This design was run with a modified .lib file in place of the original IHP SG13G2 PDK's. Gate delays, capacitances and power were changed (see the excerpt below), so these are not the results of the original IHP SG13G2. The PDK's .lef, .gds and wire RC files are unchanged.

$ cat config.mk
export PLATFORM = ihp-sg13g2
export DESIGN_NAME = spike_encoder_array
export DESIGN_NICKNAME = d
export VERILOG_FILES = /design/src/rtl/spike_encoder_array.sv
export SDC_FILE = /design/constraint.sdc
export NUM_CORES = 1
export LEC_CHECK = 0
export ABC_CLOCK_PERIOD_IN_PS = 1300
export BUFFER_PORTS_ARGS = -buffer_cell sg13g2_buf_4
export CELL_PAD_IN_SITES_DETAIL_PLACEMENT = 0
export CELL_PAD_IN_SITES_GLOBAL_PLACEMENT = 2
export CORE_MARGIN = 20
export CORE_UTILIZATION = 39
export CTS_CLUSTER_SIZE = 6
export DETAILED_ROUTE_END_ITERATION = 12
export GPL_TIMING_DRIVEN = 0
export LIB_FILES = /design/modified/sg13g2_stdcell_typ_1p20V_25C.lib
export PLACE_DENSITY_LB_ADDON = 0.05
export SYNTH_ARGS = -nofsm -noshare
export SYNTH_HDL_FRONTEND = slang
export SYNTH_SLANG_ARGS = --single-unit
$ cat constraint.sdc
create_clock -name clk -period 1.3 [get_ports clk]
set_clock_uncertainty 0.1 [all_clocks]
set_input_delay 0.13 -clock clk [delete_from_list [all_inputs] [get_ports clk]]
set_output_delay 0.13 -clock clk [all_outputs]
set_load 0.01 [all_outputs]
$ cat src/rtl/spike_encoder_array.sv
// Multi-channel rate-to-spike encoder: per-channel rate registers swept one channel per
// cycle through a shared Galois LFSR / phase adder, with optional refractory suppression.
module spike_encoder_array #(
    parameter int                N_CH      = 16,
    parameter int                FREQ_W    = 8,
    parameter int                LFSR_W    = 16,
    parameter logic [LFSR_W-1:0] LFSR_TAPS = 'hB400,
    parameter int                REFRAC    = 0,
    parameter int                AW        = $clog2(N_CH)
) (
    input  logic              clk,
    input  logic              rst,
    input  logic [LFSR_W-1:0] seed,
    input  logic              cfg_we,
    input  logic [AW-1:0]     cfg_addr,
    input  logic [FREQ_W-1:0] cfg_freq,
    input  logic              mode,
    input  logic              tick,
    output logic              busy,
    output logic [N_CH-1:0]   spikes,
    output logic              spikes_valid,
    output logic              tick_dropped
);

    localparam logic [0:0] STATE_IDLE  = 1'b0;
    localparam logic [0:0] STATE_SWEEP = 1'b1;
    localparam logic [3:0] REFRAC_LEN  = 4'(REFRAC);

    logic [0:0]        state_q;
    logic [AW-1:0]     ch_q;
    logic              mode_q;
    logic              done_q;
    logic              valid_q;
    logic              drop_q;
    logic [LFSR_W-1:0] lfsr_q;
    logic [LFSR_W-1:0] lfsr_d;
    logic [N_CH-1:0]   shadow_q;
    logic [N_CH-1:0]   spikes_q;

    logic [FREQ_W-1:0] freq_q [N_CH];
    logic [FREQ_W-1:0] acc_q  [N_CH];
    logic [3:0]        refr_q [N_CH];

    logic [FREQ_W-1:0] rnd;
    logic [FREQ_W-1:0] freq_cur;
    logic [FREQ_W-1:0] acc_cur;
    logic [FREQ_W-1:0] acc_d;
    logic [3:0]        refr_cur;
    logic              carry;
    logic              cand;
    logic              spike_bit;
    logic              last_ch;
    logic              sweeping;

    // Shared datapath: evaluates only the channel currently selected by ch_q.
    always_comb begin
        rnd       = lfsr_q[LFSR_W-1 -: FREQ_W];
        lfsr_d    = (lfsr_q >> 1) ^ (lfsr_q[0] ? LFSR_TAPS : '0);
        freq_cur  = freq_q[ch_q];
        acc_cur   = acc_q[ch_q];
        refr_cur  = refr_q[ch_q];
        {carry, acc_d} = {1'b0, acc_cur} + {1'b0, freq_cur};
        cand      = mode_q ? carry : (rnd < freq_cur);
        spike_bit = cand && (refr_cur == 4'd0);
        last_ch   = (ch_q == AW'(N_CH - 1));
        sweeping  = (state_q == STATE_SWEEP);
    end

    // Per-channel state; a same-cycle write and sweep of a channel sees the old rate.
    generate
        for (genvar gi = 0; gi < N_CH; gi++) begin : g_ch
            logic hit;
            assign hit = sweeping && (ch_q == AW'(gi));

            always_ff @(posedge clk) begin
                if (rst) begin
                    freq_q[gi] <= '0;
                    acc_q[gi]  <= '0;
                    refr_q[gi] <= '0;
                end else begin
                    if (cfg_we && (cfg_addr == AW'(gi))) begin
                        freq_q[gi] <= cfg_freq;
                    end
                    if (hit) begin
                        acc_q[gi] <= acc_d;
                        if (spike_bit) begin
                            refr_q[gi] <= REFRAC_LEN;
                        end else if (refr_q[gi] != 4'd0) begin
                            refr_q[gi] <= refr_q[gi] - 4'd1;
                        end
                    end
                end
            end
        end
    endgenerate

    always_ff @(posedge clk) begin
        if (rst) begin
            state_q  <= STATE_IDLE;
            ch_q     <= '0;
            mode_q   <= 1'b0;
            done_q   <= 1'b0;
            valid_q  <= 1'b0;
            drop_q   <= 1'b0;
            lfsr_q   <= (seed == '0) ? LFSR_W'(1) : seed;
            shadow_q <= '0;
            spikes_q <= '0;
        end else begin
            valid_q <= 1'b0;
            drop_q  <= 1'b0;
            done_q  <= 1'b0;
            // Publish one edge after the last channel so the output stage stays registered.
            if (done_q) begin
                spikes_q <= shadow_q;
                valid_q  <= 1'b1;
            end
            case (state_q)
                STATE_IDLE: begin
                    if (tick) begin
                        state_q  <= STATE_SWEEP;
                        ch_q     <= '0;
                        mode_q   <= mode;
                        shadow_q <= '0;
                    end
                end
                default: begin
                    drop_q         <= tick;
                    lfsr_q         <= lfsr_d;
                    shadow_q[ch_q] <= spike_bit;
                    if (last_ch) begin
                        state_q <= STATE_IDLE;
                        done_q  <= 1'b1;
                    end else begin
                        ch_q <= ch_q + AW'(1);
                    end
                end
            endcase
        end
    end

    assign busy         = (state_q == STATE_SWEEP);
    assign spikes       = spikes_q;
    assign spikes_valid = valid_q;
    assign tick_dropped = drop_q;

endmodule

$ cat ihp-sg13g2_excerpts/config.mk
# Some lines of ihp-sg13g2/config.mk
# The design's config.mk overrides what is set with ?=.
export DONT_USE_CELLS += \
sg13g2_lgcp_1 \
sg13g2_sighold \
sg13g2_slgcp_1 \
sg13g2_dfrbp_2
export CORE_MARGIN ?= 17.5
export PLACE_DENSITY ?= 0.65
export MIN_ROUTING_LAYER    ?= Metal2
export MAX_ROUTING_LAYER    ?= Metal5
$ cat ihp-sg13g2_excerpts/tech.lef
# Some lines of ihp-sg13g2/lef/sg13g2_tech.lef
LAYER Metal1
  TYPE ROUTING ;
  DIRECTION HORIZONTAL ;
  PITCH 0.42 ;
  WIDTH 0.16 ;
END Metal1
LAYER Metal2
  TYPE ROUTING ;
  DIRECTION VERTICAL ;
  PITCH 0.48 ;
  WIDTH 0.20 ;
END Metal2
LAYER Metal3
  TYPE ROUTING ;
  DIRECTION HORIZONTAL ;
  PITCH 0.42 ;
  WIDTH 0.20 ;
END Metal3
LAYER Metal4
  TYPE ROUTING ;
  DIRECTION VERTICAL ;
  PITCH 0.48 ;
  WIDTH 0.20 ;
END Metal4
LAYER Metal5
  TYPE ROUTING ;
  DIRECTION HORIZONTAL ;
  PITCH 0.42 ;
  WIDTH 0.20 ;
END Metal5
# Some lines of ihp-sg13g2/lef/sg13g2_stdcell.lef
SITE CoreSite
  CLASS CORE ;
  SIZE 0.48 BY 3.78 ;
END CoreSite
$ cat ihp-sg13g2_excerpts/setRC.tcl
# Some lines of ihp-sg13g2/setRC.tcl
# kohm/um and pF/um, for estimates until the routed wires are extracted.
set_layer_rc -layer Metal2 -resistance 2.53519E-03 -capacitance 1.69121E-04
set_layer_rc -layer Metal3 -resistance 1.54329E-03 -capacitance 1.82832E-04
set_layer_rc -layer Metal4 -resistance 6.31424E-04 -capacitance 1.66454E-04
set_layer_rc -layer Metal5 -resistance 6.84051E-04 -capacitance 8.57431E-05
set_wire_rc -signal -resistance 2.07259E-03 -capacitance 1.73072E-04
set_wire_rc -clock -resistance 2.48603E-03 -capacitance 1.44812E-04
$ cat ihp-sg13g2_excerpts/modified/cells.lib
/* Modified .lib (not the original IHP SG13G2 values) */
/* Excerpt of the modified library that the flow read. It holds, for a selection of cell families,
   the type with the most total area after synthesis (run 1). Some cells of the worst setup path
   after synthesis (run 1) are included. Delay tables are given for some arcs of that path, cut to
   the rows and columns near its slews and loads. Of an arc's conditions, only those that set its
   delay on the path are kept. The other tables are samples, cut to their first index points.
   Everything else is left out. */
/* /design/modified/sg13g2_stdcell_typ_1p20V_25C.lib (modified) */
library (sg13g2_stdcell_typ_1p20V_25C) {
  delay_model : table_lookup;
  capacitive_load_unit (1,pf);
  leakage_power_unit : "1pW";
  time_unit : "1ns";
  voltage_unit : "1V";
  nom_voltage : 1.2;
  power_lut_template (POWER_7x7ds1) {
    variable_1 : input_transition_time;
    variable_2 : total_output_net_capacitance;
  }
  lu_table_template (TIMING_DELAY_7x7ds1) {
    variable_1 : input_net_transition;
    variable_2 : total_output_net_capacitance;
  }
  power_lut_template (passive_POWER_7x1ds1) {
    variable_1 : input_transition_time;
  }
  cell (sg13g2_a21oi_1) {
    area : 9.072;
    cell_leakage_power : 87.0025;
    pin (Y) {
      direction : "output";
      function : "!((A1*A2)+B1)";
      timing () {
        related_pin : "B1";
        timing_sense : negative_unate;
        timing_type : combinational;
        when : "(A1 * !A2)";
        cell_fall (TIMING_DELAY_7x7ds1) {
          index_1 ("0.0186, 0.0966");
          index_2 ("0.001, 0.0234");
          values ( \
            "0.0117984, 0.0394071", \
            "0.0233457, 0.0638772" \
          );
        }
      }
    }
    pin (A1) {
      direction : "input";
      capacitance : 0.00322489;
      rise_capacitance : 0.00319493;
      fall_capacitance : 0.00325485;
    }
    pin (A2) {
      direction : "input";
      capacitance : 0.00326295;
      rise_capacitance : 0.00331253;
      fall_capacitance : 0.00321338;
    }
    pin (B1) {
      direction : "input";
      capacitance : 0.00307977;
      rise_capacitance : 0.00315522;
      fall_capacitance : 0.00300434;
    }
  }
  cell (sg13g2_and2_1) {
    area : 9.072;
    cell_leakage_power : 100.455;
    pin (X) {
      direction : "output";
      function : "(A*B)";
      timing () {
        related_pin : "A";
        timing_sense : positive_unate;
        timing_type : combinational;
        cell_rise (TIMING_DELAY_7x7ds1) {
          index_1 ("0.0186, 0.0966, 0.174");
          index_2 ("0.001, 0.0234, 0.039");
          values ( \
            "0.0358006, 0.0729443, 0.0965439", \
            "0.0531831, 0.0908523, 0.114411", \
            "0.0645899, 0.102705, 0.126386" \
          );
        }
      }
    }
    pin (A) {
      direction : "input";
      capacitance : 0.00350873;
      rise_capacitance : 0.00351123;
      fall_capacitance : 0.00350622;
    }
    pin (B) {
      direction : "input";
      capacitance : 0.00349985;
      rise_capacitance : 0.00357351;
      fall_capacitance : 0.00342618;
    }
  }
  cell (sg13g2_buf_1) {
    area : 7.2576;
    cell_leakage_power : 119.142;
    pin (X) {
      direction : "output";
      function : "A";
    }
    pin (A) {
      direction : "input";
      capacitance : 0.00314611;
      rise_capacitance : 0.00318689;
      fall_capacitance : 0.00310533;
    }
  }
  cell (sg13g2_buf_16) {
    area : 45.36;
    pin (X) {
      direction : "output";
      function : "A";
      timing () {
        related_pin : "A";
        timing_sense : positive_unate;
        timing_type : combinational;
        cell_rise (TIMING_DELAY_7x7ds1) {
          index_1 ("0.0186, 0.0966");
          index_2 ("0.001, 0.3744");
          values ( \
            "0.0391787, 0.0909594", \
            "0.065527, 0.118143" \
          );
        }
      }
    }
    pin (A) {
      direction : "input";
      capacitance : 0.0236994;
      rise_capacitance : 0.0240968;
      fall_capacitance : 0.023302;
    }
  }
  cell (sg13g2_dfrbpq_1) {
    area : 48.9888;
    cell_leakage_power : 347.151;
    pin (Q) {
      direction : "output";
      function : "IQ";
      timing () {
        related_pin : "CLK";
        timing_sense : non_unate;
        timing_type : rising_edge;
        cell_rise (TIMING_DELAY_7x7ds1) {
          index_1 ("0.0186, 0.0966");
          index_2 ("0.0234, 0.039");
          values ( \
            "0.172814, 0.2066", \
            "0.202568, 0.236445" \
          );
        }
      }
    }
    pin (CLK) {
      direction : "input";
      capacitance : 0.00407143;
      rise_capacitance : 0.00436494;
      fall_capacitance : 0.00372899;
      internal_power () {
        rise_power (passive_POWER_7x1ds1) {
          index_1 ("0.0186, 0.0966, 0.174");
          values ( \
            "0.0086165, 0.00831519, 0.00833578" \
          );
        }
      }
    }
    pin (D) {
      direction : "input";
      capacitance : 0.00208684;
      rise_capacitance : 0.00207201;
      fall_capacitance : 0.00210169;
    }
    pin (RESET_B) {
      direction : "input";
      capacitance : 0.00747739;
      rise_capacitance : 0.00749199;
      fall_capacitance : 0.00746522;
    }
    ff (IQ,IQN) {
      clear : "RESET_B'";
      clocked_on : "CLK";
      next_state : "D";
    }
  }
  cell (sg13g2_inv_1) {
    area : 5.4432;
    cell_leakage_power : 52.9227;
    pin (Y) {
      direction : "output";
      function : "!(A)";
      timing () {
        related_pin : "A";
        timing_sense : negative_unate;
        timing_type : combinational;
        cell_rise (TIMING_DELAY_7x7ds1) {
          index_1 ("0.0186, 0.0966");
          index_2 ("0.001, 0.0234, 0.039");
          values ( \
            "0.0183026, 0.0755582, 0.114042", \
            "0.0354517, 0.113367, 0.153384" \
          );
        }
      }
    }
    pin (A) {
      direction : "input";
      capacitance : 0.00418648;
      rise_capacitance : 0.00426203;
      fall_capacitance : 0.00411094;
    }
  }
  cell (sg13g2_mux4_1) {
    area : 38.1024;
    cell_leakage_power : 390.579;
    pin (X) {
      direction : "output";
      function : "(A0*(!S0*!S1))+(A1*(S0*!S1))+(A2*(!S0*S1))+(A3*(S0*S1))";
      timing () {
        related_pin : "A3";
        timing_sense : positive_unate;
        timing_type : combinational;
        cell_fall (TIMING_DELAY_7x7ds1) {
          index_1 ("0.0186, 0.0966");
          index_2 ("0.001, 0.0234");
          values ( \
            "0.115003, 0.169236", \
            "0.135493, 0.189631" \
          );
        }
      }
    }
    pin (A0) {
      direction : "input";
      capacitance : 0.00400666;
      rise_capacitance : 0.00406927;
      fall_capacitance : 0.00394404;
    }
    pin (A1) {
      direction : "input";
      capacitance : 0.00397403;
      rise_capacitance : 0.00403279;
      fall_capacitance : 0.00391527;
    }
    pin (A2) {
      direction : "input";
      capacitance : 0.00400471;
      rise_capacitance : 0.00406483;
      fall_capacitance : 0.00394459;
    }
    pin (A3) {
      direction : "input";
      capacitance : 0.00409365;
      rise_capacitance : 0.00415208;
      fall_capacitance : 0.0040352;
    }
    pin (S0) {
      direction : "input";
      capacitance : 0.0118782;
      rise_capacitance : 0.0141562;
      fall_capacitance : 0.00960034;
    }
    pin (S1) {
      direction : "input";
      capacitance : 0.00722599;
      rise_capacitance : 0.00730555;
      fall_capacitance : 0.00714643;
    }
  }
  cell (sg13g2_nand2_1) {
    area : 7.2576;
    cell_leakage_power : 43.8726;
    pin (Y) {
      direction : "output";
      function : "!(A*B)";
      timing () {
        related_pin : "B";
        timing_sense : negative_unate;
        timing_type : combinational;
        cell_rise (TIMING_DELAY_7x7ds1) {
          index_1 ("0.0186, 0.0966");
          index_2 ("0.001, 0.0234, 0.039");
          values ( \
            "0.016417, 0.0559469, 0.0827923", \
            "0.0323867, 0.0827533, 0.110368" \
          );
        }
      }
      internal_power () {
        related_pin : "B";
        rise_power (POWER_7x7ds1) {
          index_1 ("0.0186, 0.0966");
          index_2 ("0.001, 0.0234, 0.039");
          values ( \
            "0.00138107, 0.00148553, 0.00146805", \
            "0.00127306, 0.00138915, 0.00139283" \
          );
        }
      }
    }
    pin (A) {
      direction : "input";
      capacitance : 0.00392486;
      rise_capacitance : 0.00398159;
      fall_capacitance : 0.00386814;
    }
    pin (B) {
      direction : "input";
      capacitance : 0.00405024;
      rise_capacitance : 0.0042106;
      fall_capacitance : 0.00388987;
    }
  }
  cell (sg13g2_nor2_1) {
    area : 7.2576;
    cell_leakage_power : 88.7281;
    pin (Y) {
      direction : "output";
      function : "!(A+B)";
      timing () {
        related_pin : "A";
        timing_sense : negative_unate;
        timing_type : combinational;
        cell_rise (TIMING_DELAY_7x7ds1) {
          index_1 ("0.0186, 0.0966, 0.174");
          index_2 ("0.001, 0.0234, 0.039");
          values ( \
            "0.0247493, 0.102021, 0.154991", \
            "0.0387103, 0.120384, 0.173531", \
            "0.0462961, 0.136406, 0.190231" \
          );
        }
      }
    }
    pin (A) {
      direction : "input";
      capacitance : 0.0031319;
      rise_capacitance : 0.00310255;
      fall_capacitance : 0.00316126;
    }
    pin (B) {
      direction : "input";
      capacitance : 0.00300663;
      rise_capacitance : 0.00308255;
      fall_capacitance : 0.0029307;
    }
  }
  cell (sg13g2_o21ai_1) {
    area : 9.072;
    cell_leakage_power : 94.98;
    pin (Y) {
      direction : "output";
      function : "!((A1+A2)*B1)";
      timing () {
        related_pin : "A1";
        timing_sense : negative_unate;
        timing_type : combinational;
        cell_fall (TIMING_DELAY_7x7ds1) {
          index_1 ("0.0186, 0.0966, 0.174");
          index_2 ("0.001, 0.0234");
          values ( \
            "0.0287325, 0.0876581", \
            "0.0453916, 0.109464", \
            "0.0557293, 0.127905" \
          );
        }
      }
      internal_power () {
        related_pin : "B1";
        rise_power (POWER_7x7ds1) {
          index_1 ("0.0186, 0.0966, 0.174");
          index_2 ("0.001, 0.0234, 0.039");
          values ( \
            "0.00131187, 0.00170969, 0.00170378", \
            "0.00119306, 0.00152686, 0.00155704", \
            "0.00130792, 0.0014148, 0.00152043" \
          );
        }
      }
    }
    pin (A1) {
      direction : "input";
      capacitance : 0.00394471;
      rise_capacitance : 0.00405309;
      fall_capacitance : 0.00383634;
    }
    pin (A2) {
      direction : "input";
      capacitance : 0.0039085;
      rise_capacitance : 0.00412722;
      fall_capacitance : 0.00368978;
    }
    pin (B1) {
      direction : "input";
      capacitance : 0.00375527;
      rise_capacitance : 0.00386056;
      fall_capacitance : 0.00364998;
    }
  }
  cell (sg13g2_or3_1) {
    area : 12.7008;
    cell_leakage_power : 64.6192;
    pin (X) {
      direction : "output";
      function : "(A+B+C)";
      timing () {
        related_pin : "A";
        timing_sense : positive_unate;
        timing_type : combinational;
        cell_rise (TIMING_DELAY_7x7ds1) {
          index_1 ("0.0186, 0.0966");
          index_2 ("0.001, 0.0234");
          values ( \
            "0.0419617, 0.0859281", \
            "0.0685373, 0.11276" \
          );
        }
      }
    }
    pin (A) {
      direction : "input";
      capacitance : 0.00295742;
      rise_capacitance : 0.00296948;
      fall_capacitance : 0.00294537;
    }
    pin (B) {
      direction : "input";
      capacitance : 0.0028815;
      rise_capacitance : 0.00292339;
      fall_capacitance : 0.0028396;
    }
    pin (C) {
      direction : "input";
      capacitance : 0.00273951;
      rise_capacitance : 0.0028493;
      fall_capacitance : 0.00262973;
    }
  }
  cell (sg13g2_tiehi) {
    area : 7.2576;
    cell_leakage_power : 38.3236;
    pin (L_HI) {
      direction : "output";
      function : "1";
    }
  }
  cell (sg13g2_xnor2_1) {
    area : 14.5152;
    cell_leakage_power : 140.232;
    pin (Y) {
      direction : "output";
      function : "!(A^B)";
      timing () {
        related_pin : "A";
        timing_sense : positive_unate;
        timing_type : combinational;
        when : "B";
        cell_rise (TIMING_DELAY_7x7ds1) {
          index_1 ("0.0186, 0.0966, 0.174, 0.3294");
          index_2 ("0.001, 0.0234");
          values ( \
            "0.0393794, 0.0760876", \
            "0.0561114, 0.0933514", \
            "0.0675567, 0.105397", \
            "0.0840991, 0.123135" \
          );
        }
      }
    }
    pin (A) {
      direction : "input";
      capacitance : 0.00674615;
      rise_capacitance : 0.00678598;
      fall_capacitance : 0.00670632;
    }
    pin (B) {
      direction : "input";
      capacitance : 0.00610597;
      rise_capacitance : 0.00613153;
      fall_capacitance : 0.00608041;
    }
  }
}
(results with the modified .lib)
### Word-level counts from Yosys, hierarchy flattened

Memory sizes are Yosys's and may differ from the RTL's. A register that Yosys moved wholly into a read port is not among the register bits.
Index checks and enable logic that the tools add are counted.

| storage, ports and cells | value |
|---|---|
| flip-flop bits (word level) | 57 |
| memory bits (writable) | 320 |
| output and inout port bits | 19 |
| word-level logic and storage cells | 504 |
| memories kept | 3 |

| cells by class | value |
|---|---|
| add/subtract/negate cells | 18 |
| order comparisons | 3 |
| eq/ne operators | 31 |
| muxes and demuxes | 315 |
| bitwise gates (word level) | 66 |
| reduce and logical (&&, ||, !) cells | 59 |

Memories:

| name | depth | bits a word | rd ports | clocked after Yosys merged registers in | write ports | RTL line | RTL |
|---|---|---|---|---|---|---|---|
| acc_q | 16 | 8 | 1 | 1 | 16 | 41 | `logic [FREQ_W-1:0] acc_q [N_CH];` |
| freq_q | 16 | 8 | 1 | 1 | 16 | 40 | `logic [FREQ_W-1:0] freq_q [N_CH];` |
| refr_q | 16 | 4 | 17 | 1 | 16 | 42 | `logic [3:0] refr_q [N_CH];` |

Operator list:

| cell | count |
|---|---|
| two-way mux 8 bit | 32 |
| two-way mux 1 bit | 234 |
| two-way mux 4 bit | 41 |
| two-way mux 16 bit | 6 |
| equality test 4 bit (second input constant) | 16 |
| OR 1 bit | 64 |
| nonzero test 4 bit | 16 |
| subtractor 4 x 1 -> 4 bit (second input constant) | 16 |
| logical AND 1 bit | 34 |
| equality test 4 x 3 -> 1 bit (second input constant) | 8 |
| bitwise mux 16 bit | 1 |
| equality test 4 x 2 -> 1 bit (second input constant) | 4 |
| logical NOT 16 bit | 1 |
| XOR 15 x 16 -> 16 bit | 1 |
| logical NOT 4 bit | 3 |
| adder 8 x 8 -> 9 bit | 1 |
| equality test 4 x 1 -> 1 bit (second input constant) | 2 |
| < comparator 8 bit | 1 |
| < comparator 4 x 5 -> 1 bit (second input constant) | 1 |
| adder 4 x 1 -> 4 bit (second input constant) | 1 |
| demux 1 bit (select 4 bit) | 1 |
| >= comparator 4 x 1 -> 1 bit (second input constant) | 1 |
| AND reduction 2 bit | 2 |
| nonzero test 2 bit | 2 |
| other kinds (3) | 3 |

### Longest topological paths before layout

Gate-level depths: netlist (run 1).

| depth | value |
|---|---|
| depth after elaboration | 9 |
| depth in mapped cells | 16 |
| depth with buffers taken out | 10 |

### Least setup slack after synthesis (run 1)

No wires, ideal clock.

| timing | value |
|---|---|
| kind | register -> register |
| start | register (tool-made name) |
| end | memory acc_q[12][7] |
| arrival time | 1.189 ns |
| data required time | 1.107 ns |
| slack | -0.081 ns |
| cell stages (with the launch flop) | 16 |
| buffers on the path | 5 |
| period minus slack after synthesis | 1.381 ns |
| path through | dfrbpq_1 buf_16 buf_16 buf_16 mux4_1 mux4_1 nand2_1 nand2_1 inv_1 a21o_1 a21oi_1 o21ai_1 xnor2_1 buf_4 buf_8 o21ai_1 |

RTL lines:

| item | RTL line |
|---|---|
| end: declaration | 41 |

### Use of the excerpt's cells after synthesis (run 1)

Cells by type:

| library cell | count | area (µm²) |
|---|---|---|
| dfrbpq_1 | 381 | 18664.7 |
| nand2_1 | 514 | 3730.4 |
| o21ai_1 | 379 | 3438.3 |
| mux4_1 | 80 | 3048.2 |
| buf_1 | 160 | 1161.2 |
| a21oi_1 | 63 | 571.5 |
| nor2_1 | 56 | 406.4 |
| and2_1 | 36 | 326.6 |
| buf_16 | 6 | 272.2 |
| or3_1 | 20 | 254.0 |
| xnor2_1 | 14 | 203.2 |
| inv_1 | 18 | 98.0 |
| tiehi | 1 | 7.3 |
| types not in the excerpt (23) | 270 | 3230.8 |
| all cells | 1998 | 35412.8 |

### Worst setup path after synthesis (run 1), arc by arc

No wires, ideal clock.

| launch | value |
|---|---|
| kind | register -> register |
| clock arrival at the launching flip-flop | 0.0000 ns |

Arc by arc:

| library cell | timing arc | edge in and out | slew at the input (ns) | load (pF) | arc delay (ns) |
|---|---|---|---|---|---|
| dfrbpq_1 | CLK->Q | rise->rise | 0.0000 | 0.0241 | 0.1672 |
| buf_16 | A->X | rise->rise | 0.0826 | 0.1090 | 0.0760 |
| buf_16 | A->X | rise->rise | 0.0302 | 0.1274 | 0.0606 |
| buf_16 | A->X | rise->rise | 0.0319 | 0.1347 | 0.0623 |
| mux4_1 | S0->X | rise->fall | 0.0332 | 0.0040 | 0.1429 |
| mux4_1 | A3->X | fall->fall | 0.0279 | 0.0218 | 0.1679 |
| nand2_1 | B->Y | fall->rise | 0.0644 | 0.0042 | 0.0324 |
| nand2_1 | B->Y | rise->fall | 0.0245 | 0.0070 | 0.0386 |
| inv_1 | A->Y | fall->rise | 0.0333 | 0.0030 | 0.0271 |
| a21o_1 | A2->X | rise->rise | 0.0211 | 0.0063 | 0.0543 |
| a21oi_1 | B1->Y | rise->fall | 0.0220 | 0.0105 | 0.0243 |
| o21ai_1 | A1->Y | fall->rise | 0.0432 | 0.0141 | 0.1044 |
| xnor2_1 | A->Y | rise->rise | 0.1078 | 0.0054 | 0.0650 |
| buf_4 | A->X | rise->rise | 0.0446 | 0.0324 | 0.0774 |
| buf_8 | A->X | rise->rise | 0.0348 | 0.0405 | 0.0555 |
| o21ai_1 | A1->Y | rise->fall | 0.0239 | 0.0021 | 0.0328 |

| end of the path | value |
|---|---|
| arrival time | 1.1887 ns |
| data required time | 1.1075 ns |
| slack | -0.0812 ns |

(results with the modified .lib)
==> impl.org, run 1 <==
** Clock network
- TritonCTS built the clock tree.
- Number of clock sinks :: 381
- Counting the buffers created by CTS gives 81.
- Buffers from clock root to sink, at most :: 3
- For the worst-skew pair, the clock arrives at the later sink with an insertion delay of 250 ps.
- Clock transition at the registers of the reported paths :: 20 ps
- In this run the clock root is driven by a buf_16.
- The H-tree was split into 4 levels.

** Worst setup path
- Worst setup EP type :: register
- Among the stages of the critical path, the cell type that occurs most often is buf_16.
- Max incr delay on CP :: 180 ps
- Among all stages on the critical path, the largest delay is contributed by dfrbpq_2.
- Data arrives at the worst endpoint at 1780 ps.
- Along the worst path, the maximum fanout reaches 8.
- Worst Setup Start Kind :: register
- The critical path is of the reg -> reg type.
- Reg-to-reg critical path endpoint :: refr_q[11][1]
- Measured in cells, the most critical reg-to-reg path has a length of 19.
- Required time at the endpoint of the critical path :: 1350 ps
- Traced cell by cell, the critical path runs through buf_16, buf_16, buf_16, buf_16, buf_1, buf_8, mux4_1, mux4_1, nor2_2, o21ai_1, nand2_2, a221oi_1, nor2_1, buf_4, buf_2, buf_8, buf_16, o21ai_1, nand3_1.
- In this run the register-to-register setup slack is -430 ps.

** Route
- Once detail routing completed, the nets flagged for antenna violations numbered 0.
- Via total after detailed routing :: 16,500
- Using the TritonRoute via totals, the vias-per-cell ratio works out to 5.996.
- In the routed design, unresolved DRC markers number 0.
- Average wire per standard cell :: 35.62 um
- DRT iter0 DRCs :: 877
- The routed design has 98,040 um of wire.
- For this run, the detailed router's first-pass iteration total came to 5.

** Outcome
- Failing checks :: fanout limit, setup timing
- The flow ran to the end, but the final reports show violations.

** Logic synthesis
- Post-synthesis sequential element count :: 381
- For this run, the register share of the synthesized area comes to 0.5271.
- Primary flip-flop cell chosen by synthesis mapping :: dfrbpq_1
- Summed instance area of the synthesized netlist :: 0.03541 mm2
- For this run, the number of Yosys warnings is 1.
- The number of different library cells used by synthesis comes to 36.
- Dividing the synthesized area by the synthesized cell count gives 17.72 um2.
- Dominant cell type by area after synthesis :: dfrbpq_1
- Yosys instantiated no cell more often than nand2_1.
- Synthesis handed over a netlist of 1,998 instances.
- By count the netlist is led by 514 x nand2_1, 381 x dfrbpq_1, 379 x o21ai_1.
- Area share of the leading cell type in the synthesized netlist :: 0.5271
- Ranked by total cell area, the synthesized netlist is headed by dfrbpq_1 53%, nand2_1 11%, o21ai_1 9.7%.

** Floorplanning
- Tap Count :: 0
- Row generation in the floorplan step produced 79 rows.
- For this configuration, the core starts out at a cell density of 0.3940.
- The die is 341.3 um wide.
- Area enclosed by the die boundary :: 0.1165 mm2
- For this design the top-level I/O count stands at 52.
- Die H :: 341.3 um
- Placeable Area :: 0.08987 mm2

** Power
- Leakage power :: 2129 nW
- Worst VDD drop :: 46.00 mV
- Power density over cell area :: 578.8 mW/mm2
- Total power :: 26.93 mW

** Run
- Max-cap violations in this run came to 0.

** Cells and area
- Final-stage net count :: 2,780
- For this run, the share of the core covered by cells in the final layout is 0.5177.
- Of the cells placed in the final design, the portion with a size suffix greater than 1 is 0.1185.
- Relative to the synthesized area, the layout overhead comes to 31.39%.
- For this run, the number of standard cells in the final layout without fillers is 2,752.
- Diodes inserted :: 0

** Placed design
- Quantity of I/O buffers inserted on ports :: 40
- Worst slack at placement :: -1713 ps
- Cell count after placement :: 2,549
- Detailed placement ended at an HPWL of 74,910 um.
- RePlAce Congestion :: 0.4762

** STA
- Setup violations remaining at the end of the flow were counted as 203.
- Counting I/O delays and the setup requirement, the final critical path takes 1733 ps.
- Max-fanout violation count :: 1
- The final-report hold violation count was 0.
- Worst slew slack as a fraction of its limit :: 0.8826
- Final cycle utilization of the critical path :: 1.333
- Static timing analysis puts the maximum clock frequency at 577.2 MHz.
- Across all setup checks in the final design, the least slack found is -432.5 ps.
- Unrepaired setup endpoints after global routing :: true
- Max Transition Viols Final :: 0
- For the pin with the worst max-slew slack, the measured transition is 294.5 ps.

** Global routing
- The number of global-route vias before repair is 16,840.
- Pin count of the biggest net entering global routing :: 17
- The first global-routing pass estimated 139,300 um of wire.
- GRT Resource Usage Total :: 0.1096
- Number of antenna violations at the first check in global routing :: 0
- Global route total overflow :: 0

** Min path
- Path type of the worst min-delay path :: in -> reg
- The startpoint identified for the worst hold timing path is rst.
- Cell depth of the worst min-delay path :: 5
- The path with the worst hold slack has its endpoint at shadow_q[6].
## per-layer routing
metal | up-vias | global-route usage | wire length, um
Metal2 | 7832 | 0.2547 | 48880
Metal4 | 2 | 0 | 2240
Metal5 | - | 0 | 28
Metal3 | 274 | 0.1897 | 46880
Metal1 | 8394 | - | -
## flip-flops by register name, indices dropped and copies added, names as in the netlist, named ones only
register      cells
done_q            1
busy              1
spikes_valid      1
refr_q           64
acc_q           128
tick_dropped      1
shadow_q         16
ch_q              4
mode_q            1
freq_q          128
lfsr_q           16
spikes           16
## how the worst max path moves through the flow
stage                        start       endpoint  slack, ps  depth (start not counted)
after floorplan           register    acc_q[8][7]        -30                         15
after global placement    register   refr_q[1][3]       -420                         16
after detailed placement  register   refr_q[1][0]      -1710                         21
after CTS                 register  refr_q[11][3]       -450                         18
after global routing      register  refr_q[10][1]       -570                         19
final                     register  refr_q[11][1]       -430                         19
## layout by cell type, fill, tap and decap left out, types with 26 or more instances in the layout
cell type,n
buf_8,59
and2_1,35
nand2_1,511
a21oi_1,52
tiehi,381
buf_16,115
o21ai_1,379
mux4_1,80
dlygate4sd3_1,26
nor2_1,53
nand3_1,39
buf_4,68
dfrbpq_1,378
buf_1,268
buf_2,47
## area by class of cell
class / count / area, um2
multi-input combinational: 1389 / 14600
sequential: 381 / 18670
buffer: 205 / 2395
clock buffer: 88 / 3741
fill: 5036 / 43340
tie: 381 / 2765
inverter: 18 / 103.4
timing repair buffer: 290 / 4255
## where the power goes
group          switching, mW  total, mW  internal [mW]
sequential            0.0604       12.6           12.5
combinational          0.990       1.50          0.512
clock                   5.40       12.8           7.44
## stage by stage
step / TNS, ps / cell area [um2] / hold WS [ps]
finish: -58380 / 46530 / 90.94
global route: -82280 / 46530 / 13.94
CTS: -61560 / 45700 / 15.41
detailed placement: -302980 / 39760 / 105.9
global placement: -75830 / 38800 / 103.4
floorplan: -971.7 / 38220 / 91.67
## critical path: cells and delay by family, from the launching register on
family | cells | cell delay, ps
DFF | 1 | 180
buffers and inverters | 10 | 580
AOI/OAI and AO/OA | 3 | 310
and+or+nand+nor | 4 | 180
muxes | 2 | 270
## repair_timing
action	CTS	global route
setup buffers	74	41
gates cloned	0	0
pin swaps	46	48
resized for setup	198	88
setup endpoints to repair	208	245
endpoints found under the hold margin	77	0
hold buffers	26	0
## cell families after synthesis
family,synth area share
multiplexers,0.09274
buffers and inverters,0.06410
other,0.0002049
AO/OA/AOI/OAI,0.1248
AND/OR/NAND/NOR,0.1846
flip-flops,0.5271
XOR/XNOR,0.006558
No activity file was read; power rests on OpenSTA's default activity.
==> inputs of run 2 (changes only) <==
--- a/config.mk
+++ b/config.mk
@@ -5,17 +5,19 @@
 export SDC_FILE = /design/constraint.sdc
 export NUM_CORES = 1
 export LEC_CHECK = 0
+export ABC_AREA = 1
 export ABC_CLOCK_PERIOD_IN_PS = 1300
 export BUFFER_PORTS_ARGS = -buffer_cell sg13g2_buf_4
 export CELL_PAD_IN_SITES_DETAIL_PLACEMENT = 0
 export CELL_PAD_IN_SITES_GLOBAL_PLACEMENT = 2
 export CORE_MARGIN = 20
-export CORE_UTILIZATION = 39
+export CORE_UTILIZATION = 37
 export CTS_CLUSTER_SIZE = 6
 export DETAILED_ROUTE_END_ITERATION = 12
 export GPL_TIMING_DRIVEN = 0
 export LIB_FILES = /design/modified/sg13g2_stdcell_typ_1p20V_25C.lib
 export PLACE_DENSITY_LB_ADDON = 0.05
+export SKIP_CTS_REPAIR_TIMING = 1
 export SYNTH_ARGS = -nofsm -noshare
 export SYNTH_HDL_FRONTEND = slang
 export SYNTH_SLANG_ARGS = --single-unit
(results with the modified .lib)
==> impl.org, run 2 <==
** Worst setup path
- The endpoint identified for the worst register-to-register timing path is shadow_q[11].
- Highest fanout seen on the critical path :: 8 (unchanged)
- The critical path is of the reg -> reg type.
- Highest-delay cell along the critical path :: dfrbpq_2
- Worst Setup Start Kind :: register
- Required time at the endpoint of the critical path :: 1360 ps (about the same)
- Register-to-register setup slack :: -790 ps (-350 ps)
- Cell type with the highest occurrence count on the critical path :: buf_8
- The data arrival at the endpoint of the critical path is 2150 ps (+370 ps).
- Length in cells of the worst reg-to-reg path :: 30 (+11)
- Worst setup EP type :: register
- The maximum single-stage delay on the critical path was 160 ps (-20 ps).

** Floorplanning
- Die Wd :: 353.0 um (+3.4%)
- Initial core utilization :: 0.3743 (-0.01972)
- The die extent in y is 353.0 um (+3.4%).
- The core region area came to 0.09686 mm2 (+7.8%).
- The well-tap cell count came to 0 (unchanged).
- The top-level port count came to 52 (unchanged).
- Number of standard-cell rows in the floorplan :: 82 (+3.8%)
- Area enclosed by the die boundary :: 0.1246 mm2 (+7.0%)

** Clock network
- The later-pin clock latency in the skew report is 250 ps (about the same).
- The maximum clock insertion buffer count came to 3 (unchanged).
- Number of clock sinks :: 381 (unchanged)
- Clock transition at the registers of the reported paths :: 20 ps (about the same)
- The deepest level of the CTS H-tree was 4 (unchanged).
- TritonCTS built the clock tree.
- The number of CTS-inserted buffers came to 81 (unchanged).
- Clock Root Buffer :: buf_16

** Min path
- The worst hold path depth came to 3 (-2).
- In this run the most critical hold path is launched from cfg_freq[6].
- Path type of the worst min-delay path :: in -> reg
- Worst Hold Endpoint :: freq_q[14][6]

** Placed design
- The detailed-placement wirelength estimate came to 80,200 um (+7.1%).
- The instance count after placement with tap cells included came to 2,968 (+16%).
- RePlAce Congestion :: 0.4946 (+3.9%)
- The number of buffers added on ports is 50 (+25%).
- Worst slack at placement :: -2937 ps (-1224 ps)

** Route
- Antenna-violating nets left :: 0 (unchanged)
- Routed vias/inst :: 5.606 (-6.5%)
- Via total after detailed routing :: 17,510 (+6.1%)
- The length of the first detailed-routing pass in iterations was 5 (unchanged).
- The per-cell routed wire length came to 33.21 um (-6.8%).
- The number of DRC violations after detailed routing came to 0 (unchanged).
- The count of routing violations after the opening detailed-route iteration was 871 (-0.68%).
- The total wire length after detailed routing is 103,700 um (+5.8%).

** Run
- The count of maximum capacitance violations is 0 (unchanged).

** Cells and area
- The share of post-route cells with drive strength above 1 came to 0.1268 (+0.008342).
- Diodes inserted :: 0 (unchanged)
- Post-route non-filler standard cell count :: 3,123 (+13%)
- Syn-to-layout area delta :: 29.18%
- Commonest non-fill, non-tap cell in the layout :: o21ai_1
- Final-stage net count :: 3,154 (+13%)
- Fillers :: 5,735 (+14%)
- In the layout the commonest cells are 419 x o21ai_1, 381 x tiehi, 379 x dfrbpq_1.
- Regs by FF count :: acc_q: 128 flops, freq_q: 128 flops, refr_q: 64 flops

** Logic synthesis
- Post-Synthesis Cells :: 2,413 (+21%)
- Post-synthesis sequential element count :: 381 (unchanged)
- The number of distinct library cells after synthesis came to 32 (-11%).
- The register area share after synthesis was 0.5148 (-0.01223).
- Cell with the most instances after synthesis :: o21ai_1
- Commonest cells in the netlist :: 419 x o21ai_1, 394 x nand2_1, 381 x dfrbpq_1
- Average footprint of a synthesized cell :: 15.03 um2 (-15%)
- Top cells by area, synth :: dfrbpq_1 51%, o21ai_1 10%, nand2_1 7.9%
- Ys Warns :: 1 (unchanged)
- Area share of the leading cell type in the synthesized netlist :: 0.5148 (-0.01223)
- The cell area after synthesis is 0.03626 mm2 (+2.4%).
- dfrbpq_1 takes more of the synthesized area than any other cell.
- Primary flip-flop cell chosen by synthesis mapping :: dfrbpq_1

** STA
- Worst slew slack as a fraction of its limit :: 0.8690 (-0.01359)
- Peak clock frequency supported by timing :: 479.1 MHz (-17%)
- Least setup slack across all paths after layout :: -787.4 ps (-354.8 ps)
- The portion of the clock cycle consumed by the worst path in the final layout came to 1.606 (+0.2730).
- The number of pins exceeding their max-slew limit in the final report is 0 (unchanged).
- The max-fanout violation count was 1 (unchanged).
- Setup repair after global routing could not meet its margin everywhere.
- Post-route worst hold slack :: 22.63 ps (-68.30 ps)
- The slew at the pin closest to its max-slew limit was 328.6 ps (+34.08 ps).
- The final critical delay including setup and external delays is 2087 ps (+354.8 ps).
- Final-report hold violation count :: 0 (unchanged)
- Final setup violation count :: 204 (+0.49%)

** Power
- Worst VDD drop :: 20.91 mV (-55%)
- Power density over cell area :: 609.6 mW/mm2 (+5.3%)
- Leakage power :: 2404 nW (+13%)

** Global routing
- The wire length of the first global-routing pass is 146,100 um (+4.9%).
- The number of antenna violations at the first check in global routing is 0 (unchanged).
- Pin count of the biggest net entering global routing :: 17 (unchanged)
- Number of global-route vias before repair :: 17,510 (+4.0%)
- The final global-route overflow total came to 0 (unchanged).
- GRT Resource Usage Total :: 0.1072 (-0.002406)

** Outcome
- Failing checks :: fanout limit, setup timing
- The run finished, with violations left.
run 2: area by class of cell:
type                    count  area [um2]  area share
plain buffers             143        2408     0.05141
multi-input cells        1549       13730      0.2931
clock buffers              85        3720     0.07942
tie cells                 381        2765     0.05904
repair buffers            245        3651     0.07795
flip-flops and latches    381       18670      0.3986
inverters                 339        1894     0.04045
run 2: power breakdown:
part | switching [mW] | total, mW | internal (mW)
clock | 5.37 | 12.8 | 7.42
sequential | 0.107 | 12.7 | 12.6
combinational | 1.83 | 3.03 | 1.20
total | 7.31 | 28.5 | 21.2
run 2: stage by stage:
stage | TNS (ps) | utilization | total power [mW] | cell area (um2)
after floorplan | -8607 | - | 14.38 | 39100
after global placement | -84430 | 0.4112 | 15.05 | 39820
after detailed placement | -378350 | 0.4205 | 15.23 | 40730
after CTS | -370410 | 0.4589 | 28.07 | 44450
after global routing | -130060 | 0.4835 | 29.36 | 46830
final | -102790 | 0.4835 | 28.55 | 46830
run 2: routing by layer:
metal   part of all wire  vias up  global-route usage  wire, um
Metal1                 -     9105                   -         -
Metal4             0.026       11           0.0004030      2684
Metal5            0.0014        -                   0       144
Metal2              0.48     8033              0.2383     49780
Metal3              0.49      358              0.1937     51090
run 2: critical path, delay by kind of cell (launching register included):
| family | cells | cell delay (ps) |
|---|---|---|
| AOI/OAI and AO/OA | 5 | 290 |
| buffers and inverters | 19 | 1070 |
| DFF | 1 | 160 |
| and+or+nand+nor | 6 | 360 |
run 2: worst max path at each step:
stage	startpoint	endpoint	slack, ps	depth (start not counted)
detailed placement	register	shadow_q[11]	-2940	32
global route	register	refr_q[0][3]	-930	32
CTS	register	shadow_q[7]	-2960	32
finish	register	shadow_q[11]	-790	30
global placement	register	shadow_q[12]	-640	21
floorplan	register	refr_q[0][2]	-110	23
run 2: logic make-up after synthesis:
family                    after synthesis  share of synthesized area
AOI/OAI and AO/OA                     693                     0.1772
xor gates and xnor gates               17                   0.006806
buffers and inverters                 482                     0.1116
DFF                                   381                     0.5148
muxes                                  12                   0.006006
other                                   1                  0.0002002
and+or+nand+nor                       827                     0.1834
==> inputs of run 3 (changes only) <==
--- a/config.mk
+++ b/config.mk
@@ -8,13 +8,14 @@
 export ABC_AREA = 1
 export ABC_CLOCK_PERIOD_IN_PS = 1300
 export BUFFER_PORTS_ARGS = -buffer_cell sg13g2_buf_4
+export CAP_MARGIN = 20
 export CELL_PAD_IN_SITES_DETAIL_PLACEMENT = 0
 export CELL_PAD_IN_SITES_GLOBAL_PLACEMENT = 2
 export CORE_MARGIN = 20
-export CORE_UTILIZATION = 37
+export CORE_UTILIZATION = 38
+export CTS_BUF_LIST = sg13g2_buf_4 sg13g2_buf_8
 export CTS_CLUSTER_SIZE = 6
 export DETAILED_ROUTE_END_ITERATION = 12
-export GPL_TIMING_DRIVEN = 0
 export LIB_FILES = /design/modified/sg13g2_stdcell_typ_1p20V_25C.lib
 export PLACE_DENSITY_LB_ADDON = 0.05
 export SKIP_CTS_REPAIR_TIMING = 1
(results with the modified .lib)
==> impl.org, run 3 (same netlist as run 2, synthesis figures left out) <==
** STA
- Worst slew slack as a fraction of its limit :: 0.8592 (-0.009730)
- Least setup slack across all paths after layout :: -338.7 ps (+448.7 ps)
- Slew @ Worst Pin :: 353.0 ps (+24.40 ps)
- Unrepaired setup endpoints after global routing :: true
- Post-route worst hold slack :: 104.1 ps (+81.48 ps)
- Max-fanout violation count :: 1 (unchanged)
- Final setup violation count :: 160 (-22%)
- The number of pins exceeding their max-slew limit in the final report came to 0 (unchanged).
- Peak clock frequency supported by timing :: 610.2 MHz (+27%)
- The portion of the clock cycle consumed by the worst path in the final layout came to 1.261 (-0.3451).
- Final-report hold violation count :: 0 (unchanged)
- Tmin final :: 1639 ps (-448.7 ps)

** Cells and area
- In the final layout, the registers with the most flip-flops are acc_q: 128 flops, freq_q: 128 flops, refr_q: 64 flops.
- The final cell utilization of the core came to 0.4754 (-0.008101).
- Area taken by flip-flops and latches :: 0.01867 mm2 (about the same)
- The area growth from synthesis to layout is 23.92%.
- Commonest non-fill, non-tap cell in the layout :: o21ai_1
- Fillers :: 5,795 (+1.0%)
- Diodes inserted :: 0 (unchanged)
- Post-route non-filler standard cell count :: 3,230 (+3.4%)
- In the layout the commonest cells are 419 x o21ai_1, 381 x tiehi, 380 x dfrbpq_1.
- Post-route standard cell area excluding fillers :: 0.04493 mm2 (-4.1%)
- Share of layout cells above drive strength 1 :: 0.1328 (+0.006016)
- The count of nets after finishing was 3,261 (+3.4%).
- The multi-input combinational cell area is 0.01383 mm2 (+0.78%).

** Route
- The number of DRC violations after detailed routing was 0 (unchanged).
- The routed length on Metal2 is 41,880 um (-16%).
- Via total after detailed routing :: 17,190 (-1.8%)
- Routed vias/inst :: 5.322 (-5.1%)
- Average wire per standard cell :: 27.04 um (-19%)
- Wire length on Metal3 :: 44,010 um (-14%)
- The total wire length after detailed routing was 87,340 um (-16%).
- The count of routing violations after the opening detailed-route iteration came to 632 (-27%).
- Antenna-violating nets left :: 0 (unchanged)
- Router iterations before antenna repair :: 5 (unchanged)
- The Metal4 wire length is 1449 um (-46%).

** Floorplanning
- The cell row count came to 81 (-1.2%).
- The top-level port count came to 52 (unchanged).
- The well-tap cell count was 0 (unchanged).
- The core region area was 0.09450 mm2 (-2.4%).
- Die Wd :: 348.9 um (-1.2%)
- Die H :: 348.9 um (-1.2%)
- Area enclosed by the die boundary :: 0.1217 mm2 (-2.3%)
- Initial core utilization :: 0.3837 (+0.009336)

** Clock network
- Number of clock sinks :: 381 (unchanged)
- Clock transition at the registers of the reported paths :: 20 ps (about the same)
- The deepest level of the CTS H-tree came to 4 (unchanged).
- Clock buffers created by TritonCTS :: 81 (unchanged)
- The later-pin clock latency in the skew report came to 290 ps (+40 ps).
- Buffers from clock root to sink, at most :: 3 (unchanged)
- The cell sitting at the root of the clock tree is a buf_8.
- CTS tree :: done

** Run
- The count of maximum capacitance violations came to 0 (unchanged).

** Power
- Net switching power :: 6.075 mW (-17%)
- Comb power frac :: 0.118 (+0.012)
- Clock power share :: 0.342 (-0.106)
- Switching Share :: 0.2579 (+0.001855)
- The internal power is 17.48 mW (-18%).
- The reported leakage power is 2287 nW (-4.9%).
- The power density relative to cell area came to 524.3 mW/mm2 (-14%).
- Worst VDD drop :: 16.92 mV (-19%)
- The part of the total power dissipated in sequential elements came to 0.540 (+0.094).

** Global routing
- Global route total overflow :: 0 (unchanged)
- Global-route wire length before repair :: 129,100 um (-12%)
- The global router's overall resource usage came to 0.09328 (-0.01393).
- Number of global-route vias before repair :: 17,800 (+1.6%)
- The number of antenna violations at the first check in global routing is 0 (unchanged).
- The largest net degree at the start of global routing is 17 (unchanged).

** Min path
- The min-delay analysis places its worst path in the category reg -> reg.

** Worst setup path
- Worst Setup Start Kind :: register
- Max incr delay on CP :: 190 ps (+30 ps)
- Worst setup EP type :: register
- Required time at the endpoint of the critical path :: 1380 ps (+20 ps)
- The sum of buffers and inverters on the critical path came to 8 (-11).
- The setup path with the least slack is of type reg -> reg.
- Broken down by cell family, the worst path's largest delay share belongs to buffers and inverters.
- The data arrival at the endpoint of the critical path was 1720 ps (-430 ps).
- Highest fanout seen on the critical path :: 6 (-2)
- CP Cell Sequence :: buf_8, buf_2, buf_2, buf_2, buf_2, a21oi_1, a21oi_1, a21oi_1, a22oi_1, xor2_1, nor2b_2, nor2b_2, nor2b_2, nor2b_2, nor2b_2, buf_8, buf_4, buf_8, nor2b_2, nor2b_2, o21ai_1
- Highest-delay cell along the critical path :: dfrbpq_2
- The cell that appears most often on the critical path is nor2b_2.

** Placed design
- The number of buffers added on ports came to 51 (+2.0%).
- Worst slack at placement :: -385.1 ps (+2552 ps)
- The instance count after placement with tap cells included is 3,101 (+4.5%).
- RePlAce Congestion :: 0.4798 (-3.0%)
- Placed wire-length estimate :: 67,040 um (-16%)
- Total placed instance area :: 0.04144 mm2 (+1.8%)

** Outcome
- Failing checks :: fanout limit, setup timing
- The flow ran to the end, but the final reports show violations.
run 3: changes by cell type in the layout (fill, tap and decap cells not counted), sizes merged:
| cell | delta |
|---|---|
| dlygate4sd3 | +11 |
| buf | +93 |
| inv | +3 |
run 3: path summary, 6_finish.rpt:
check / to / from / cells after the start / slack (ps)
max: refr_q[1][2] / register / 21 / -340
min: refr_q[14][3] / refr_q[14][3] / 2 / 100
max reg2reg: refr_q[1][2] / register / 21 / -340
min reg2reg: refr_q[14][3] / refr_q[14][3] / 2 / 100
run 3: final cells by class:
type                       count  area share
clock buffer                  82     0.04305
tie                          381     0.06155
timing repair buffer         495      0.1296
sequential                   381      0.4155
clock inverter                 3   0.0003635
inverter                     339     0.04208
multi-input combinational   1549      0.3079
run 3: worst register-to-register path, stage by stage (launching register included):
cell and delay, ps:
dfrbpq_2 190, buf_8 80, buf_2 70, buf_2 80
buf_2 70, buf_2 60, a21oi_1 50, a21oi_1 60
a21oi_1 50, a22oi_1 110, xor2_1 100, nor2b_2 80
nor2b_2 20, nor2b_2 30, nor2b_2 20, nor2b_2 60
buf_8 90, buf_4 80, buf_8 50, nor2b_2 20
nor2b_2 50, o21ai_1 50
run 3: routing by layer:
metal | vias up | share of wire | track usage
Metal1 | 9310 | - | -
Metal2 | 7692 | 0.48 | 0.2010
Metal3 | 186 | 0.50 | 0.1733
Metal4 | 2 | 0.017 | 0.0007632
Metal5 | - | 0.000080 | 0
run 3: power by group through the flow:
stage	combinational [mW]	clock [mW]	sequential (mW)
CTS	2.39	8.17	12.7
global placement	2.37	0	12.8
global route	3.03	8.68	12.7
detailed placement	2.38	0	12.8
finish	2.78	8.06	12.7
floorplan	1.62	0	12.8
run 3: stage by stage:
stage	setup TNS [ps]	total power, mW
2_1_floorplan	-8607	14.38
3_3_place_gp	-42880	15.16
3_5_place_dp	-44870	15.18
4_1_cts	-45750	23.27
5_1_grt	-54420	24.44
6_report	-36060	23.56
